--- config.mk ---
export PLATFORM = asap7
export DESIGN_NAME = frame_sync_aligner
export DESIGN_NICKNAME = d
export VERILOG_FILES = /design/src/rtl/frame_sync_aligner.sv
export SDC_FILE = /design/constraint.sdc
export NUM_CORES = 1
export LEC_CHECK = 0
export BUFFER_PORTS_ARGS = -buffer_cell BUFx4_ASAP7_75t_R
export CORE_MARGIN = 1.5
export CORE_UTILIZATION = 30
export CORNER = TC
export CTS_BUF_LIST = BUFx8_ASAP7_75t_R BUFx16f_ASAP7_75t_R
export CTS_CLUSTER_SIZE = 10
export DETAILED_ROUTE_END_ITERATION = 10
export GPL_ROUTABILITY_DRIVEN = 0
export HOLD_SLACK_MARGIN = 10.0
export PLACE_DENSITY = 0.61
export SLEW_MARGIN = 20
export SYNTH_ARGS = -nofsm -noshare
export SYNTH_HDL_FRONTEND = slang
export SYNTH_SLANG_ARGS = --single-unit
--- constraint.sdc ---
# times in ps, capacitances in fF
create_clock -name clock -period 785 [get_ports clock]
set_input_delay 78.5 -clock clock [delete_from_list [all_inputs] [get_ports clock]]
set_output_delay 78.5 -clock clock [all_outputs]
set_load 1 [all_outputs]
--- src/rtl/frame_sync_aligner.sv ---
// Frame aligner in the fast serial clock domain: locks a frame-phase counter to the VFAT
// start-of-frame line, deserialises each DDR pin into words and tracks loss of lock.
module frame_sync_aligner #(
  parameter int unsigned MXIO      = 8,
  parameter int unsigned WORD_SIZE = 8,
  parameter int unsigned MXSBITS   = MXIO * WORD_SIZE,
  parameter int unsigned MXSTABLE  = 16,
  parameter int unsigned MXBAD     = 4
) (
  input  logic               clock,
  input  logic               reset_n,
  input  logic [MXIO-1:0]    d0,
  input  logic [MXIO-1:0]    d1,
  input  logic               start_of_frame,
  input  logic               mask,
  input  logic               clear_i,
  output logic [MXSBITS-1:0] sbits,
  output logic               sbits_valid,
  output logic               locked,
  output logic               sof_unstable,
  output logic [7:0]         unlock_count,
  output logic [1:0]         state
);

  localparam int unsigned FRAME_CYC = WORD_SIZE / 2;
  localparam int unsigned CntW      = (FRAME_CYC > 1) ? $clog2(FRAME_CYC) : 1;
  localparam int unsigned GoodW     = $clog2(MXSTABLE + 1);
  localparam int unsigned BadW      = $clog2(MXBAD + 1);

  localparam logic [CntW-1:0]  LastPhase = CntW'(FRAME_CYC - 1);
  localparam logic [GoodW-1:0] GoodLast  = GoodW'(MXSTABLE - 1);
  localparam logic [BadW-1:0]  BadLast   = BadW'(MXBAD - 1);

  typedef enum logic [1:0] {
    StSearch = 2'd0,
    StVerify = 2'd1,
    StLocked = 2'd2
  } state_e;

  logic [MXIO-1:0]    r_d0;
  logic [MXIO-1:0]    r_d1;
  logic               r_sof;
  logic               r_sof_h1;
  logic               r_sof_h2;
  logic [CntW-1:0]    r_frame_cnt;
  state_e             r_state;
  logic [GoodW-1:0]   r_good_cnt;
  logic [BadW-1:0]    r_bad_cnt;
  logic [MXSBITS-1:0] r_sreg;
  logic [MXSBITS-1:0] r_sbits;
  logic               r_valid;
  logic               r_unstable;
  logic [7:0]         r_unlock_cnt;

  logic       w_sof_edge;
  logic       w_phase0;
  logic       w_good;
  logic       w_bad;
  logic       w_locked;
  logic       w_unlock;
  logic       w_emit;
  logic [7:0] w_cnt_base;
  logic [7:0] w_cnt_inc;

  // Two low samples must precede the high, so an inverted or swapped SOF never forms an edge.
  assign w_sof_edge = r_sof & ~r_sof_h1 & ~r_sof_h2;
  assign w_phase0   = (r_frame_cnt == '0);
  assign w_good     = w_sof_edge & w_phase0;
  assign w_bad      = w_sof_edge ^ w_phase0;
  assign w_locked   = (r_state == StLocked);
  assign w_unlock   = w_locked & w_bad & (r_bad_cnt == BadLast);
  assign w_emit     = w_locked & ~mask;

  assign w_cnt_base = clear_i ? 8'd0 : r_unlock_cnt;
  assign w_cnt_inc  = (w_cnt_base == 8'hFF) ? 8'hFF : w_cnt_base + 8'd1;

  always_ff @(posedge clock or negedge reset_n) begin
    if (!reset_n) begin
      r_d0     <= '0;
      r_d1     <= '0;
      r_sof    <= 1'b0;
      r_sof_h1 <= 1'b1;
      r_sof_h2 <= 1'b1;
    end else begin
      r_d0     <= d0;
      r_d1     <= d1;
      r_sof    <= start_of_frame;
      r_sof_h1 <= r_sof;
      r_sof_h2 <= r_sof_h1;
    end
  end

  // The earlier bit of each pair lands above the later one, so the first bit ends in the MSB.
  always_ff @(posedge clock or negedge reset_n) begin
    if (!reset_n) begin
      r_sreg <= '0;
    end else begin
      for (int p = 0; p < MXIO; p++) begin
        r_sreg[p*WORD_SIZE +: WORD_SIZE] <=
            {r_sreg[p*WORD_SIZE +: WORD_SIZE-2], r_d0[p], r_d1[p]};
      end
    end
  end

  always_ff @(posedge clock or negedge reset_n) begin
    if (!reset_n) begin
      r_state     <= StSearch;
      r_frame_cnt <= '0;
      r_good_cnt  <= '0;
      r_bad_cnt   <= '0;
    end else begin
      if (r_frame_cnt == LastPhase) begin
        r_frame_cnt <= '0;
      end else begin
        r_frame_cnt <= r_frame_cnt + 1'b1;
      end

      unique case (r_state)
        StSearch: begin
          // The edge cycle itself is phase 0.
          if (w_sof_edge) begin
            r_frame_cnt <= CntW'(1);
            r_good_cnt  <= '0;
            r_state     <= StVerify;
          end
        end
        StVerify: begin
          if (w_good) begin
            if (r_good_cnt == GoodLast) begin
              r_bad_cnt <= '0;
              r_state   <= StLocked;
            end else begin
              r_good_cnt <= r_good_cnt + 1'b1;
            end
          end else if (w_bad) begin
            r_state <= StSearch;
          end
        end
        StLocked: begin
          if (w_good) begin
            r_bad_cnt <= '0;
          end else if (w_bad) begin
            if (r_bad_cnt == BadLast) begin
              r_state <= StSearch;
            end else begin
              r_bad_cnt <= r_bad_cnt + 1'b1;
            end
          end
        end
        default: r_state <= StSearch;
      endcase
    end
  end

  always_ff @(posedge clock or negedge reset_n) begin
    if (!reset_n) begin
      r_unstable   <= 1'b0;
      r_unlock_cnt <= '0;
    end else if (w_unlock) begin
      r_unstable   <= 1'b1;
      r_unlock_cnt <= w_cnt_inc;
    end else if (clear_i) begin
      r_unstable   <= 1'b0;
      r_unlock_cnt <= '0;
    end
  end

  // At phase 0 the shift register holds the whole previous frame.
  always_ff @(posedge clock or negedge reset_n) begin
    if (!reset_n) begin
      r_sbits <= '0;
      r_valid <= 1'b0;
    end else if (w_phase0) begin
      r_sbits <= w_emit ? r_sreg : '0;
      r_valid <= w_emit;
    end else begin
      r_valid <= 1'b0;
    end
  end

  assign sbits        = r_sbits;
  assign sbits_valid  = r_valid;
  assign locked       = w_locked;
  assign sof_unstable = r_unstable;
  assign unlock_count = r_unlock_cnt;
  assign state        = r_state;

endmodule

* Word-level counts from Yosys, hierarchy flattened *
Index checks and enable logic that the tools add are counted.

word-level totals
  input port bits = 21
  output and inout bits = 77
  word-level logic and storage cells = 81
  ROM bits = 0
  bits in latches = 0
  register bits after elaboration = 169
  RAM bits = 0
  memories kept = 0

operators by class
  bitwise operators = 10
  muxes and demuxes = 28
  reductions and logical operators = 8
  equality and inequality tests = 17
  order comparisons = 0
  $add $sub $neg = 4
  multiply operators = 0
  shift operators = 0
  div/mod/pow operators = 0

operator list
  operator                                        number
  2-to-1 mux 64 bit                               1
  2-to-1 mux 8 bit                                3
  2-to-1 mux 2 bit                                10
  2-to-1 mux 3 bit                                5
  2-to-1 mux 5 bit                                3
  != test 2 bit (second input constant)           6
  != test 3 bit (second input constant)           4
  case mux 5 bit (2 select lines)                 1
  adder 8 x 1 -> 8 bit (second input constant)    1
  == test 8 bit (second input constant)           1
  bitwise AND 1 bit                               6
  case mux 2 bit (3 select lines)                 1
  case mux 3 bit (2 select lines)                 1
  AND reduction 6 bit                             1
  nonzero test 2 bit                              3
  adder 5 x 1 -> 5 bit (second input constant)    1
  == test 5 x 4 -> 1 bit (second input constant)  1
  AND reduction 5 bit                             1
  == test 2 bit (second input constant)           2
  zero test 2 bit                                 2
  AND reduction 4 bit                             1
  adder 3 x 1 -> 3 bit (second input constant)    1
  == test 3 x 2 -> 1 bit (second input constant)  1
  2-to-1 mux 1 bit                                3
  other kinds (5)                                 7

* Depth between registers and ports, before layout *
Gate-level depths: netlist (run 1).

  word-level depth = 7
  gate-level depth with buffers = 8
  mapped depth without buffers = 6

* Worst setup path after synthesis (run 1) *
Ideal clock, no wire load.

  kind = reg-to-reg
  start point = register r_unlock_cnt[3], in the netlist unlock_count[3]
  end point = register r_unlock_cnt[6], in the netlist unlock_count[6]
  setup slack = 514.7 ps
  library setup time = 7.7 ps
  stages on the path, launching flop included = 6
  path buffers = 0
  arrival = 262.7 ps
  cells stage by stage = DFFASRHQNx1 > OR4x1 > OR4x1 > AO211x2 > OR5x1 > AND2x4

between the ends
  word-level cells in the longest chain between the ends = 4
  elaborated cells on any way between the ends = 5
  those cells by class = add/sub: 1; eq/ne: 1; mux: 3

RTL lines
  what                                                          RTL line  text
  start, declared                                               53        logic [7:0] r_unlock_cnt;
  start signal, assigned                                        161       r_unlock_cnt <= w_cnt_inc;
  2-to-1 mux 8 bit *                                            -
  adder 8 x 1 -> 8 bit / == test 8 bit (equally long branches)  75        assign w_cnt_inc = (w_cnt_base == 8'hFF) ? 8'hFF : w_cnt_base + 8'd1;
  2-to-1 mux 8 bit *                                            75
  2-to-1 mux 8 bit *                                            159       end else if (w_unlock) begin

Mark *: on every way between the ends. The rest lies on a longest branch, timed or not.
A chain may end at the register's enable or synchronous reset.

* Worst setup path after layout (run 1) *
  start point = register r_state[0], in the netlist state[0]
  end point = register r_sbits[19], in the netlist sbits[19]

between the ends
  word-level cells in the longest chain between the ends = 3

RTL lines
  what                    RTL line  text
  start, declared         46        state_e r_state;
  start signal, assigned  107       r_state <= StSearch;
  start signal, assigned  124       r_state <= StVerify;
  start signal, assigned  131       r_state <= StLocked;
  == test 2 bit           70        assign w_locked = (r_state == StLocked);
  bitwise AND 1 bit       72        assign w_emit = w_locked & ~mask;
  2-to-1 mux 64 bit       174       r_sbits <= w_emit ? r_sreg : '0;
  end signal, assigned    174
  end, declared           50        logic [MXSBITS-1:0] r_sbits;

Every way passes these cells.

==> impl_metrics.yaml, run 1 <==
placement:
  placed_cell_area_sq_um: 110
  io_buffers: 97
  place_hpwl_um: 1070
drt:
  viasPerCell: 5.73
  routed_wl_um: 1570
  remaining_drc_errors: 0
  ant_nets: 0
  wl_per_cell_um: 1.72
  firstDrtPassIters: 4
  vias: 5241
  drt-initial-drc-count: 137
synth:
  seq_area_frac_synth_pct: 71.0
  synth-main-ff-cell: "DFFASRHQNx1"
  synth-seq-cells: 169
  synthCells: 490
  yosysWarningCount: 1
  synthesis.area_sq_um: 90.2
  synthArstFlopShare_pct: 100
  yosysUniqueCellTypes: 32
  syn_area_per_cell_sq_um: 0.184
power:
  power.density_nw_per_um2: 4310
  irDropWorstVdd_mv: 1.95
  leakagePower_nw: 82.0
floorplanning:
  dieWidth_um: 20.3
  ios: 98
  initial_core_util_pct: 30.7
  die_h_um: 20.3
  fp.dieArea_sq_um: 414
  coreArea_sq_um: 294
  rows: 63
global_routing:
  grt.total_usage_pct: 4.82
  grt_pass1_vias: 4766
  grt_pass1_wl_um: 2490
  grt_max_degree: 97
  overflow: 0
setup_path:
  cp_num_buf_inv: 1
  crit_fanout: 49
  worstSetupPathType: "reg -> reg"
  startpoint: "state[0]"
  reg2reg_slack_ps: 353
  cp.required_ps: 853
  reg2reg_depth: 4
  worstSetupEndpointType: "flop"
  reg2reg_from: "state[0]"
  crit_end: "sbits[19]"
  path_delay_family: "simple AND/OR/NAND/NOR gates"
  crit-reg2reg-capture: "sbits[19]"
  cp-start-kind: "flop"
  worst_path_max_delay_cell: "INVx2"
  max_stage_delay_ps: 107
  path_cells: "NAND2x1, OR3x1, INVx2, AO22x1"
  crit_cells: 4
  critPathArrivalTime_ps: 501
finish:
  antenna_cells_inserted: 0
  post-route-cell-area_sq_um: 118
  finalNetCount: 798
  final_core_util_pct: 40.1
  nFillCells: 1405
  mostFrequentLayoutCells: "169 x DFFASRHQNx1, 169 x TIEHIx1, 152 x INVx1, 96 x BUFx4, 38 x AO22x1"
  area_growth_pct: 30.6
  drive_gt1_share_pct: 23.2
timing:
  fin_skew_ps: 6.07
  min_period_over_period_pct: 55.1
  maxSlewHeadroom_pct: 31.7
  tightest_slew_ps: 219
  hold_viol_final: 0
  drv_slew: 0
  fmax_mhz: 2310
  period_minus_slack_ps: 432
  rsz0062_at_grt: "false"
  setup_tns_ps: 0
  setup_violations: 0
run:
  cap_violations: 0
cts:
  clock-root-buffer: "BUFx8"
  clock_latency_ps: 79
  cts.clk_slew.worst_paths_ps: 13
  cts_tree: "built"
  clock_path_buffers: 2
  cts-buffers-inserted: 17
  clock_sinks: 169
  htree_levels: 4
min_path:
  hold_class: "in -> async"
run_status:
  status: "complete, no violations"
[report_power, final]
group	switching [mW]	internal (mW)	total, mW
Sequential	0.00715	0.182	0.189
Clock	0.106	0.154	0.260
Combinational	0.0417	0.0169	0.0586
Total	0.155	0.353	0.508
[sequential cells by signal, summed over array words and instances, names as in the netlist]
signal and flops:
r_bad_cnt 3, r_sreg 64, sbits 64, r_d0 8, state 2, r_sof 1
r_good_cnt 5, unlock_count 8, r_sof_h1 1, sbits_valid 1, r_d1 8, sof_unstable 1
r_frame_cnt 2, r_sof_h2 1
[worst min-delay path by stage]
stage	cells past startpoint	from	slack, ps	endpoint
after floorplan	1	r_d1[0]	47	r_sreg[0]
after CTS	2	d1[3]	17	r_d1[3]
after global placement	1	r_d0[6]	47	r_sreg[49]
final	1	reset_n	12	sbits[58]
after detailed placement	1	r_d1[5]	47	r_sreg[40]
after global routing	1	reset_n	12	sbits[58]
[cell families (layout without fill, tap and decap cells)]
| family | count (synthesis) | in the layout | synth area share, % |
|---|---|---|---|
| buf+inv | 169 | 300 | 8.94 |
| simple gates | 43 | 43 | 4.59 |
| other cells | 1 | 169 | 0.0485 |
| compound gates | 105 | 105 | 14.9 |
| flops | 169 | 169 | 71.0 |
| fa+ha+maj | 1 | 1 | 0.145 |
| xor+xnor | 2 | 2 | 0.355 |
[routing by layer]
metal | wire [um] | track usage, %
M2 | 587 | 10.1
M3 | 780 | 9.47
M4 | 133 | 2.39
M5 | 69 | 1.87
M6 | 0 | 0
M7 | 0 | 0
[metrics by stage]
step	worst slack [ps]	total power, mW	cells	hold slack [ps]
5_1_grt	334	0.526	915	12.4
2_1_floorplan	515	0.239	658	46.6
3_3_place_gp	360	0.250	867	46.6
3_5_place_dp	356	0.250	867	46.9
6_report	353	0.508	915	11.6
4_1_cts	352	0.514	915	16.8
[worst reg2reg max path: cells and delay by family, from the launching register on]
kind / cells / stage delay, ps
and+or+nand+nor: 2 / 142
buffers and inverters: 1 / 111
DFF: 1 / 92
AOI/OAI and AO/OA: 1 / 80
[cell usage after synthesis, types with 5 or more instances]
library cell | n | area (sq um)
DFFASRHQNx1 | 169 | 64.1
INVx1 | 150 | 6.56
AO22x1 | 38 | 4.99
OAI22x1 | 19 | 2.77
BUFx2 | 11 | 0.802
AO21x1 | 10 | 0.875
AO22x2 | 10 | 1.46
OA21x2 | 10 | 1.02
OAI21x1 | 9 | 1.05
OR3x1 | 9 | 0.787
OR4x1 | 6 | 0.612
AND4x1 | 5 | 0.510
[final cells by class]
class / count / area (sq um) / share of cell area (%)
flip-flops and latches: 169 / 64.1 / 54.4
multi-input cells: 151 / 18.1 / 15.3
repair buffers: 116 / 11.4 / 9.66
tie cells: 169 / 7.39 / 6.27
inverters: 153 / 6.77 / 5.74
clock buffers: 18 / 5.48 / 4.65
well taps: 126 / 3.67 / 3.12
clock inverters: 13 / 0.991 / 0.841
[repair_timing]
action	4_1_cts	5_1_grt
setup buffers	0	0
hold buffers	17	0
endpoints found under the hold margin	17	0
resized for setup	0	0
(Power assumes the default switching activity.)
==> run 2, diff against run 1 <==
Settings changed: PLACE_DENSITY 0.61 to 0.63.
Clock period 785 ps to 350 ps, I/O delays scaled along.
==> run 2 against run 1 <==
Compared with the run above: combinational power is 150% higher; die area stayed put; clock power is 130% higher; global-route usage is 0.25 points higher; worst hold slack better by 3.4 ps; power is 130% higher; critical endpoint is now locked; flip-flop and latch count stayed put; wire length is 5.2% higher; count of clock-buffer cells in the layout is 1 higher.
==> impl_metrics.yaml, run 2 (synthesized netlist as in run 1, its figures left out) <==
run_status:
  status: "complete, no violations"
timing:
  maxSlewHeadroom_pct: 29.6
  drv_slew: 0
  min_period_over_period_pct: 92.0
  rsz0062_at_grt: "false"
  tightest_slew_ps: 225
  fmax_mhz: 3100
  fin_skew_ps: 5.87
  setup_tns_ps: 0
  period_minus_slack_ps: 322
  hold_viol_final: 0
  setup_violations: 0
global_routing:
  grt_max_degree: 53
  grt.total_usage_pct: 5.07
  overflow: 0
  grt_pass1_wl_um: 2650
  grt_pass1_vias: 5123
cts:
  cts_resized: 0
  cts_setup_buffers: 0
  clock_path_buffers: 2
  clock_sinks: 169
  cts-buffers-inserted: 17
  clock_latency_ps: 78
  htree_levels: 4
  postCtsHoldBufs: 56
  cts_tree: "built"
  clock-root-buffer: "BUFx8"
  cts.clk_slew.worst_paths_ps: 14
finish:
  drive_gt1_share_pct: 27.6
  finalNetCount: 845
  mostFrequentLayoutCells: "169 x DFFASRHQNx1, 169 x TIEHIx1, 151 x INVx1, 96 x BUFx4, 56 x BUFx2"
  final_core_util_pct: 41.3
  antenna_cells_inserted: 0
  area_growth_pct: 34.6
drt:
  routed_wl_um: 1650
  wl_per_cell_um: 1.72
  ant_nets: 0
  viasPerCell: 5.71
  firstDrtPassIters: 3
  drt-initial-drc-count: 190
  remaining_drc_errors: 0
  vias: 5491
power:
  power.density_nw_per_um2: 9580
  leakagePower_nw: 86.0
  irDropWorstVdd_mv: 3.91
setup_path:
  cp.required_ps: 315
  critPathArrivalTime_ps: 287
  reg2reg_from: "r_frame_cnt[0]"
  cp-start-kind: "flop"
  worstSetupPathType: "reg -> out"
  worstSetupEndpointType: "primary output"
  crit_fanout: 8
  startpoint: "state[0]"
run:
  cap_violations: 0
floorplanning:
  die_h_um: 20.3
  initial_core_util_pct: 30.7
  fp.dieArea_sq_um: 414
  ios: 98
  dieWidth_um: 20.3
  coreArea_sq_um: 294
  rows: 63
placement:
  io_buffers: 97
  place_hpwl_um: 1120
min_path:
  hp-start: "d1[0]"
  hold_class: "in -> reg"
-- run 2: worst paths after layout --
check	end	slack [ps]	cells after the start
max	locked	28	3
min	r_d1[0]	15	4
max reg2reg	r_good_cnt[1]	61	6
min reg2reg	r_sreg[49]	41	1
max in group asynchronous	r_sof_h2	193	4
min in group asynchronous	sbits[23]	20	4
-- run 2: worst max-delay path, cell delays in order (launching register included) --
cell and delay [ps]:
DFFASRHQNx1 94, NAND2x1 40, INVx1 35, BUFx4 39
-- run 2: power breakdown --
group	total [mW]	switching [mW]	internal [mW]
sequential	0.424	0.0162	0.408
combinational	0.146	0.0980	0.0476
clock	0.593	0.239	0.355
total	1.16	0.353	0.810
-- run 2: routing by layer --
| metal | global-route usage, % | wire length, um | share of wire (%) |
|---|---|---|---|
| M5 | 1.78 | 66 | 4.0 |
| M2 | 11.0 | 625 | 38 |
| M4 | 1.97 | 122 | 7.4 |
| M7 | 0 | 0 | 0 |
| M6 | 0 | 0 | 0 |
| M3 | 10.1 | 836 | 51 |
-- run 2: layout make-up --
cell class | instances | area (sq um)
well taps | 126 | 3.67
fillers | 1403 | 172
clock buffers | 19 | 5.66
repair buffers | 163 | 14.9
inverters | 153 | 6.77
flip-flops and latches | 169 | 64.1
tie cells | 169 | 7.39
multi-input cells | 151 | 18.1
clock inverters | 12 | 0.933
-- run 2: through the flow --
step | hold slack, ps | instance area (sq um) | setup slack, ps | cells | power (mW)
floorplan | 8.33 | 97.6 | 79.7 | 658 | 0.535
global placement | 46.8 | 111 | 65.9 | 875 | 0.567
detailed placement | 47.2 | 111 | 63.1 | 875 | 0.568
CTS | 10.5 | 121 | 24.6 | 962 | 1.17
global route | 11.9 | 121 | 13.9 | 962 | 1.20
finish | 15.0 | 121 | 27.9 | 962 | 1.16
==> run 3, diff against run 2 <==
Settings changed: ABC_AREA set to 1, PLACE_DENSITY 0.63 to 0.62.
==> run 3 against run 2 <==
Compared with the run above: design area increased by 6.0%; wire length increased by 5.6%; via count increased by 4.6%; non-clock buffer count unchanged; first-iteration DRC count decreased by 55%; count of clock-buffer cells in the layout decreased by 1; clock power increased by 3%.
==> impl_metrics.yaml, run 3 <==
drt:
  drt-initial-drc-count: 86
  routed_wl_um: 1740
  vias: 5743
  wl_per_cell_um: 1.70
  ant_nets: 0
  remaining_drc_errors: 0
  viasPerCell: 5.59
  firstDrtPassIters: 4
cts:
  htree_levels: 4
  clock_path_buffers: 2
  clock_latency_ps: 80
  cts-buffers-inserted: 17
  cts_tree: "built"
  clock_sinks: 169
  cts_resized: 0
  clock-root-buffer: "BUFx8"
  cts.clk_slew.worst_paths_ps: 14
synth:
  syn_area_per_cell_sq_um: 0.178
  synth-main-ff-cell: "DFFASRHQNx1"
  yosysUniqueCellTypes: 30
  synth_top_area_share_pct: 65.3
  synth-xor-area-share_pct: 0.981
  synth_compound_area_share_pct: 14.1
  synthCells: 552
  seq_area_frac_synth_pct: 65.3
  yosys.area.top_type: "DFFASRHQNx1"
  synthSimpleGateAreaFrac_pct: 8.03
  synth_comb_area_leader: "compound AO/OA/AOI/OAI gates"
  synth_common_cells: "171 x INVx1, 169 x DFFASRHQNx1, 59 x AO22x2, 22 x NAND2x1, 19 x OAI21x1"
  synthArstFlopShare_pct: 100
  synth_most_common_cell: "INVx1"
  synth_fa_ha_area_share_pct: 0
  synth-seq-cells: 169
  yosysWarningCount: 1
  synthesis.area_sq_um: 98.1
  synth_area_leaders: "DFFASRHQNx1 65%, AO22x2 8.8%, INVx1 7.6%"
global_routing:
  grt_max_degree: 67
  grt.total_usage_pct: 5.02
  grt_pass1_wl_um: 2760
  overflow: 0
  grt_pass1_vias: 5382
finish:
  layout.cells.non_filler: 1028
  post-route-cell-area_sq_um: 129
  area_growth_pct: 31.3
  finalNetCount: 905
  final_common_cell: "INVx1"
  mostFrequentLayoutCells: "173 x INVx1, 169 x DFFASRHQNx1, 169 x TIEHIx1, 96 x BUFx4, 59 x AO22x2"
  nFillCells: 1495
  antenna_cells_inserted: 0
  drive_gt1_share_pct: 32.6
setup_path:
  cp-start-kind: "flop"
  cp.required_ps: 315
  worstSetupPathType: "reg -> out"
  crit_fanout: 6
  critPathArrivalTime_ps: 255
  worstSetupEndpointType: "primary output"
  reg2reg_depth: 7
timing:
  tightest_slew_ps: 111
  setup_tns_ps: 0
  period_minus_slack_ps: 290
  min_period_over_period_pct: 82.8
  rsz0062_at_grt: "false"
  maxSlewHeadroom_pct: 65.3
  fin_skew_ps: 6.97
  setup_violations: 0
  fmax_mhz: 3450
  drv_slew: 0
  hold_viol_final: 0
power:
  irDropWorstVdd_mv: 4.66
  power.density_nw_per_um2: 9800
  leakagePower_nw: 94.9
floorplanning:
  die_h_um: 21.1
  initial_core_util_pct: 30.5
  fp.dieArea_sq_um: 444
  ios: 98
  coreArea_sq_um: 321
  dieWidth_um: 21.1
  rows: 66
run_status:
  status: "complete, no violations"
min_path:
  hold_depth: 4
  hold_class: "in -> reg"
run:
  cap_violations: 0
placement:
  dp_cells: 937
  io_buffers: 97
  placed_cell_area_sq_um: 117
  place_hpwl_um: 1140
[run 3: changes by cell type in the layout (fill, tap and decap cells not counted), moves of 7 or more]
cell / before / now
NAND3x1: 0 / 8
INVx1: 151 / 173
NAND2x1: 4 / 22
OAI22x1: 19 / 0
BUFx3: 9 / 2
OAI21x1: 9 / 19
AO22x1: 38 / 5
NOR2x1: 3 / 18
OR3x1: 9 / 2
AO22x2: 10 / 59
NOR2x2: 0 / 8
[run 3: path summary, 6_finish.rpt]
path / slack, ps / end / start
min: 15 / r_d1[1] / d1[1]
max reg2reg: 69 / unlock_count[6] / state[0]
max in group asynchronous: 207 / r_sreg[45] / reset_n
min reg2reg: 39 / r_sreg[1] / r_d0[0]
min in group asynchronous: 30 / r_sof_h2 / reset_n
max: 60 / locked / state[0]
[run 3: cell type report]
cell class | instances | area [sq um] | area share (%)
clock buffer | 18 | 5.48 | 4.26
clock inverter | 13 | 1.60 | 1.25
tap | 132 | 3.85 | 2.99
multi-input combinational | 184 | 22.7 | 17.6
sequential | 169 | 64.1 | 49.8
tie | 169 | 7.39 | 5.74
timing repair buffer | 163 | 15.5 | 12.0
inverter | 180 | 8.18 | 6.35
[run 3: worst max-delay path, cell delays in order, from the launching register on]
cell and delay (ps):
DFFASRHQNx1 99, INVx8 19, NOR2x2 20, BUFx4 38
[run 3: kinds of logic after synthesis]
logic type	count (synthesis)
flops	169
xor+xnor	6
other cells	1
compound gates	106
simple gates	72
buf+inv	198
[run 3: through the flow]
step | power, mW | hold WS (ps) | utilization [%] | setup WS, ps
CTS | 1.27 | 10.4 | 39.9 | 56.3
floorplan | 0.616 | 8.33 | - | 104
global placement | 0.650 | 46.7 | 36.4 | 71.3
finish | 1.26 | 15.1 | 40.1 | 60.0
global route | 1.31 | 10.1 | 40.1 | 48.2
detailed placement | 0.651 | 46.9 | 36.4 | 69.0
[run 3: power breakdown]
| group | switching [mW] | internal, mW |
|---|---|---|
| registers | 0.0238 | 0.424 |
| logic | 0.137 | 0.0696 |
| clock network | 0.257 | 0.351 |
| total | 0.418 | 0.845 |
[run 3: layer usage]
layer / vias up / wire length, um / part of all wire [%] / GRT usage, %
M7: - / 0 / 0 / 0
M6: 0 / 0 / 0 / 0
M5: 0 / 60 / 3.4 / 1.72
M4: 68 / 139 / 8.0 / 2.27
M3: 219 / 849 / 49 / 9.76
M2: 3310 / 693 / 40 / 10.9
M1: 2146 / - / - / -
[run 3: what timing repair did]
| action | CTS | global route |
|---|---|---|
| hold buffers | 57 | 1 |
| setup buffers | 0 | 0 |
| endpoints found under the hold margin | 74 | 1 |
